`src/rtl/logic_gates.sv`:
```
// Bitwise AND/OR/XOR unit with a LATENCY-deep registered pipeline and valid flag.
// Optional macro LOGIC_GATES_INV_EN adds NAND/NOR/XNOR outputs y3..y5.
module logic_gates #(
    parameter int WIDTH   = 1,
    parameter int LATENCY = 1
) (
    input  logic             clk,
    input  logic             rst,
    input  logic             en,
    input  logic [WIDTH-1:0] a,
    input  logic [WIDTH-1:0] b,
    output logic [WIDTH-1:0] y0,
    output logic [WIDTH-1:0] y1,
    output logic [WIDTH-1:0] y2,
`ifdef LOGIC_GATES_INV_EN
    output logic [WIDTH-1:0] y3,
    output logic [WIDTH-1:0] y4,
    output logic [WIDTH-1:0] y5,
`endif
    output logic             valid
);

`ifdef LOGIC_GATES_INV_EN
    localparam int NRES = 6;
`else
    localparam int NRES = 3;
`endif
    localparam int RW = NRES * WIDTH;

    generate
        if (LATENCY < 0 || LATENCY > 4 || WIDTH < 1) begin : g_bad_param
            $error("logic_gates: WIDTH must be >= 1 and LATENCY must be 0..4");
        end
    endgenerate

    // Results are packed with y0 in the most significant field.
    function automatic logic [RW-1:0] gate_eval(input logic [WIDTH-1:0] ia,
                                                input logic [WIDTH-1:0] ib);
`ifdef LOGIC_GATES_INV_EN
        return {ia & ib, ia | ib, ia ^ ib, ~(ia & ib), ~(ia | ib), ~(ia ^ ib)};
`else
        return {ia & ib, ia | ib, ia ^ ib};
`endif
    endfunction

    logic [RW-1:0] res_comb;
    logic [RW-1:0] res_out;
    logic          vld_out;

    assign res_comb = gate_eval(a, b);

    generate
        if (LATENCY == 0) begin : g_comb
            logic unused_clk_rst;
            assign unused_clk_rst = clk ^ rst;
            assign res_out = res_comb;
            assign vld_out = en;
        end else begin : g_pipe
            logic [RW-1:0] data_p [LATENCY];
            logic          vld_p  [LATENCY];

            // Stage 1 loads every edge; valid carries en. Later stages shift.
            always_ff @(posedge clk or posedge rst) begin
                if (rst) begin
                    for (int k = 0; k < LATENCY; k++) begin
                        data_p[k] <= '0;
                        vld_p[k]  <= 1'b0;
                    end
                end else begin
                    data_p[0] <= res_comb;
                    vld_p[0]  <= en;
                    for (int k = 1; k < LATENCY; k++) begin
                        data_p[k] <= data_p[k-1];
                        vld_p[k]  <= vld_p[k-1];
                    end
                end
            end

            assign res_out = data_p[LATENCY-1];
            assign vld_out = vld_p[LATENCY-1];
        end
    endgenerate

`ifdef LOGIC_GATES_INV_EN
    assign {y0, y1, y2, y3, y4, y5} = res_out;
`else
    assign {y0, y1, y2} = res_out;
`endif
    assign valid = vld_out;

endmodule

```
`config.mk`:
```
export PLATFORM = ihp-sg13g2
export DESIGN_NAME = logic_gates
export DESIGN_NICKNAME = d
export VERILOG_FILES = /design/src/rtl/logic_gates.sv
export SDC_FILE = /design/constraint.sdc
export NUM_CORES = 1
export LEC_CHECK = 0
export BUFFER_PORTS_ARGS = -buffer_cell sg13g2_buf_1
export CORE_AREA = 20 20 83 86
export CTS_CLUSTER_DIAMETER = 40
export DETAILED_ROUTE_END_ITERATION = 16
export DIE_AREA = 0 0 103 106
export GPL_TIMING_DRIVEN = 0
export HOLD_SLACK_MARGIN = 0.12
export SETUP_SLACK_MARGIN = 0.1
export SLEW_MARGIN = 20
export SYNTH_ARGS = -nofsm -noshare
export SYNTH_HDL_FRONTEND = slang
export SYNTH_SLANG_ARGS = --single-unit
```
`constraint.sdc`:
```
create_clock -name clk -period 0.8 [get_ports clk]
set_input_delay 0.08 -clock clk [delete_from_list [all_inputs] [get_ports clk]]
set_output_delay 0.08 -clock clk [all_outputs]
set_load 0.02 [all_outputs]
```
==> run_results.csv, run 1 <==
group,metric,value,unit
drt,via_per_inst,4.27,
yosys,synth-main-ff-cell,"dfrbpq_1",
die,die_area,10900,sq um
die,coreArea,3770,sq um
clock_network,cts-root-buf,"buf_2",
clock_network,cts_setup_buffers,0,
yosys,yosys.area.top_type,"dfrbpq_1",
global_route,grt_usage,0.886,%
sta,post-route-period-util,77.5,%
yosys,ys_top_cells_by_area,"dfrbpq_1 (84%), xor2_1 (6.2%), and2_1 (3.9%)",
power_and_ir_drop,leakage,213,nW
status,outcome,"complete, no violations",
drt,vias,94,
power_and_ir_drop,finalPower,0.437,mW
setup_path,crit_path_max_incr_delay,0.36,ns
clock_network,cts_tree,"built",
setup_path,worstSetupPathType,"in -> reg",
setup_path,crit_buf_inv,2,
sta,final_hold_viol_count,0,
placement,place.gp.congestion,0.516,
die,taps,0,
drt,wl_per_cell,24.4,um
yosys,synth_common_cells,"dfrbpq_1 (4), and2_1 (1), inv_1 (1), or2_1 (1), xor2_1 (1)",
sta,slew_headroom,95.7,%
yosys,ys_seq_area_share,83.7,%
sta,drv_fanout,0,
global_route,grt_max_degree,5,
final_layout,multiInputGateArea,32.7,sq um
sta,tightestPinTransition,0.108,ns
clock_network,cts.sinks,4,
yosys,yosysWarningCount,1,
final_layout,fillCellCount,292,
die,die-height,106,um
sta,maxSlewViolCount,0,
drt,drt_iter0_markers,2,
power_and_ir_drop,vdd_ir_drop_max,517,uV
yosys,syn-num-nets,13,
power_and_ir_drop,power_per_cell_area,1190,nW/um^2
placement,port_buffers,8,
flow_run,maxCapViolations,0,
yosys,yosysMostFrequentCell,"dfrbpq_1",
setup_path,cp_top_family,"buffers and inverters",
drt,wl_metal3,380,um
die,initial_core_util,6.20,%
die,design.portCount,9,
global_route,grt_overflow_total,0,
clock_network,cts.path.max_buffers,2,
setup_path,critPathRequiredTime,0.82,ns
yosys,yosysTopAreaCellShare,83.7,%
final_layout,drive_above_1_share,13.6,%
global_route,groute.layer.metal2.usage,1.70,%
global_route,grt_pass1_vias,125,
global_route,use_metal3,1.81,%
global_route,grt_pass1_wl,820,um
drt,drc,0,
yosys,avgSynthCellArea,29.3,sq um
final_layout,register_area,196,sq um
die,rows,16,
setup_path,crit_slowest_cell,"dlygate4sd3_1",
worst_hold_path,hold_class,"in -> async",
sta,period_needed,0.620,ns
sta,max_clock_freq,1.61,GHz
final_layout,syn_to_final_growth,57.4,%
global_route,grt_use_metal4,0,%
setup_path,cp_max_fo,3,
sta,setup_viol,0,
drt,finalWirelength,537,um
setup_path,arrival,0.64,ns
setup_path,worstPathCellList,"dlygate4sd3_1 -> buf_1 -> xor2_1",
sta,tns,0,ns
die,die_w,103,um
drt,wl_metal2,157,um
global_route,busiest_layer,"Metal3",
sta,rsz0062_at_grt,"no",
global_route,antenna_found_initial,0,
yosys,ys_seq_elements,4,
setup_path,critPathLaunchType,"input pin",
yosys,syn_area,234,sq um
drt,firstDrtPassIters,2,
drt,drtAntennaViolNets,0,
yosys,syn-instance-count,8,
clock_network,htreeDepth,1,
drt,metal4WireLength,0,um
final_layout,antenna_cells,0,
clock_network,cts_inserted_buffers,3,
setup_path,cp-end-kind,"register",
yosys,yosysUniqueCellTypes,5,
clock_network,path_clk_slew,0.03,ns
final_layout,layout.nets,29,
## state kept, by name, summed over array words and instances, names as in the netlist
name           count
g_pipe.data_p      3
valid              1
## metal layers
layer / up-vias / share of wire, %
Metal2: 39 / 29
Metal3: 0 / 71
Metal5: - / 0
Metal1: 55 / -
Metal4: 0 / 0
## timing repair
action                    4_1_cts  5_1_grt
hold endpoints to repair        2        0
hold buffers                    3        0
resized for setup               0        0
## per-stage QoR
stage | hold slack, ns | utilization, % | area [sq um] | std cells | worst slack [ns]
detailed placement | 0.171 | 7.74 | 292 | 16 | 0.405
floorplan | 0.112 | - | 234 | 8 | 0.510
CTS | 0.202 | 9.76 | 368 | 22 | 0.177
global placement | 0.167 | 7.74 | 292 | 16 | 0.420
finish | 0.201 | 9.76 | 368 | 22 | 0.180
global route | 0.216 | 9.76 | 368 | 22 | 0.147
## cell families (layout without fill, tap and decap cells)
logic type | count (synthesis) | after routing | share of synthesized area (%)
xor gates and xnor gates | 1 | 1 | 6.20
and+or+nand+nor | 2 | 2 | 7.75
buffers and inverters | 1 | 15 | 2.33
DFF | 4 | 4 | 83.7
## where the power goes
part           total (mW)  internal (mW)  switching (mW)
sequential          0.278          0.277         0.00135
clock               0.123         0.0731          0.0498
combinational      0.0357         0.0180          0.0177
total               0.437          0.368          0.0689
## final timing paths
check	start	to	slack (ns)	depth (start not counted)
worst min-delay path	rst	g_pipe.data_p[2]$_DFF_PP0_	0.20	2
max in group asynchronous	rst	g_pipe.data_p[0]$_DFF_PP0_	0.58	2
worst max-delay path	a	g_pipe.data_p[0]$_DFF_PP0_	0.18	3
min in group clk	en	valid$_DFF_PP0_	0.40	2
## cells in the final DEF, fill, tap and decap left out
| cell | netlist | routed |
|---|---|---|
| xor2_1 | 1 | 1 |
| buf_2 | 0 | 3 |
| dfrbpq_1 | 4 | 4 |
| inv_1 | 1 | 1 |
| or2_1 | 1 | 1 |
| and2_1 | 1 | 1 |
| dlygate4sd3_1 | 0 | 3 |
| buf_1 | 0 | 8 |
## cell type report
class	count	share of cell area, %
inverter	1	1.48
multi-input combinational	3	8.87
timing repair buffer	11	29.1
clock buffer	3	7.39
sequential	4	53.2
Power figures use the tool's default switching activity.
==> inputs of run 2 (changes only) <==
ABC_AREA = 1   (was unset)
==> run 2 against run 1 <==
Against the previous run:
- count of clock-buffer cells in the layout is the same
- global-route usage is essentially flat
- synthesized cell count grew 13%
- worst hold slack lost 0.078 ns
- design area shrank 3.4%
- first-iteration DRC count grew to 2.5 times the previous value
- combinational power shrank 6.4%
- total power shrank 1.2%
- synthesized area grew 1.6%
- sequential power is essentially flat
==> run_results.csv, run 2 <==
group,metric,value,unit
status,outcome,"complete, no violations",
final_layout,fillCellCount,292,
final_layout,regMostFlops,"g_pipe.data_p",
die,initial_core_util,6.30,%
setup_path,arrival,0.64,ns
sta,setup_viol,0,
sta,maxSlewViolCount,0,
setup_path,critPathRequiredTime,0.81,ns
setup_path,worstPathCellList,"dlygate4sd3_1 -> buf_1 -> xor2_1",
flow_run,maxCapViolations,0,
yosys,yosys.area.top_type,"dfrbpq_1",
sta,slew_headroom,95.8,%
die,die_area,10900,sq um
yosys,yosysWarningCount,1,
global_route,grt_max_degree,5,
yosys,ys_seq_area_share,82.4,%
yosys,yosysMostFrequentCell,"dfrbpq_1",
sta,max_clock_freq,1.60,GHz
sta,drv_fanout,0,
clock_network,cts-root-buf,"buf_2",
drt,finalWirelength,542,um
yosys,synth-main-ff-cell,"dfrbpq_1",
setup_path,cp-end-kind,"register",
final_layout,largest_register_ffs,3,
sta,rsz0062_at_grt,"no",
power_and_ir_drop,power_per_cell_area,1210,nW/um^2
clock_network,htreeDepth,1,
drt,wl_metal3,402,um
drt,metal4WireLength,0,um
drt,wl_per_cell,24.6,um
placement,port_buffers,8,
final_layout,drive_above_1_share,13.6,%
power_and_ir_drop,finalPower,0.432,mW
drt,wl_metal2,140,um
die,coreArea,3770,sq um
final_layout,syn_to_final_growth,49.6,%
sta,timing.hold.ws,0.122,ns
drt,firstDrtPassIters,2,
final_layout,multiInputGateArea,30.8,sq um
clock_network,cts_tree,"built",
die,rows,16,
yosys,ys_seq_elements,4,
setup_path,crit_slowest_cell,"dlygate4sd3_1",
final_layout,layout_common_cells,"buf_1 (8), dfrbpq_1 (4), buf_2 (3), inv_1 (2), dlygate4sd3_1 (2)",
final_layout,antenna_cells,0,
final_layout,register_area,196,sq um
setup_path,cp_max_fo,3,
yosys,yosysUniqueCellTypes,5,
power_and_ir_drop,leakage,213,nW
sta,tns,0,ns
die,taps,0,
drt,vias,106,
yosys,syn_area,238,sq um
yosys,ys_top_cells_by_area,"dfrbpq_1 (82%), xor2_1 (6.1%), inv_1 (4.6%)",
drt,drc,0,
worst_hold_path,hold_class,"in -> reg",
global_route,grt_pass1_wl,856,um
die,design.portCount,9,
clock_network,path_clk_slew,0.03,ns
final_layout,layout_commonest_cell,"buf_1",
yosys,syn-instance-count,9,
final_layout,layout.nets,29,
sta,tightestPinTransition,0.106,ns
placement,place.gp.congestion,0.515,
setup_path,worstSetupPathType,"in -> reg",
drt,drtAntennaViolNets,0,
sta,post-route-period-util,78.0,%
setup_path,crit_path_max_incr_delay,0.36,ns
placement,dp.cells,17,
power_and_ir_drop,vdd_ir_drop_max,492,uV
final_layout,final_cell_count_no_fill,22,
yosys,avgSynthCellArea,26.4,sq um
yosys,synth_common_cells,"dfrbpq_1 (4), inv_1 (2), nand2_1 (1), or2_1 (1), xor2_1 (1)",
clock_network,cts_inserted_buffers,3,
final_layout,final_area,356,sq um
sta,final_hold_viol_count,0,
clock_network,cts_resized,0,
die,die-height,106,um
clock_network,cts.path.max_buffers,2,
clock_network,cts.sinks,4,
setup_path,critPathLaunchType,"input pin",
die,die_w,103,um
placement,dpl_cell_area,296,sq um
sta,period_needed,0.624,ns
global_route,grt_pass1_vias,133,
global_route,grt_overflow_total,0,
yosys,syn-num-nets,14,
global_route,antenna_found_initial,0,
drt,via_per_inst,4.82,
global_route,grt_usage,0.915,%
drt,drt_iter0_markers,5,
yosys,yosysTopAreaCellShare,82.4,%
run 2: cell count changes in the layout (fill, tap and decap cells not counted), sizes merged:
cell	before	now
inv	1	2
dlygate4sd3	3	2
nand2	0	1
and2	1	0
run 2: metal layers:
metal	GRT usage, %	part of all wire (%)
Metal2	1.43	26
Metal4	0	0
Metal3	2.11	74
Metal5	0	0
run 2: cell type report:
type	count	share of cell area (%)
clock buffer	3	7.65
inverter	2	3.06
multi-input combinational	3	8.67
sequential	4	55.1
timing repair buffer	10	25.5
run 2: timing repair:
item | 4_1_cts | 5_1_grt
hold buffers | 2 | 0
setup buffers | 0 | 0
endpoints found under the hold margin | 2 | 0
run 2: per-stage QoR:
step / util, % / setup slack, ns
after floorplan: - / 0.510
after global placement: 7.84 / 0.418
after detailed placement: 7.84 / 0.397
after CTS: 9.42 / 0.181
after global routing: 9.42 / 0.150
final: 9.42 / 0.176
run 2: power by group:
group	internal, mW	switching (mW)	total (mW)
Sequential	0.277	0.00149	0.278
Combinational	0.0151	0.0183	0.0334
Clock	0.0730	0.0469	0.120
run 2: worst max-delay path, delay by kind of cell:
kind | cells | cell delay [ns]
buf+inv | 2 | 0.45
xor+xnor | 1 | 0.10
run 2: worst paths after layout:
path	startpoint	endpoint	slack, ns	cells past startpoint
worst max-delay path	b	g_pipe.data_p[0]$_DFF_PP0_	0.18	3
min in group asynchronous	rst	g_pipe.data_p[2]$_DFF_PP0_	0.21	2
max in group asynchronous	rst	g_pipe.data_p[1]$_DFF_PP0_	0.57	2
worst min-delay path	a	g_pipe.data_p[0]$_DFF_PP0_	0.12	2
run 2: kinds of logic (layout without fill, tap and decap cells):
family	Yosys count	count (layout)	synth area share (%)
xor+xnor	1	1	6.11
buf+inv	2	15	4.58
flops	4	4	82.4
simple gates	2	2	6.87
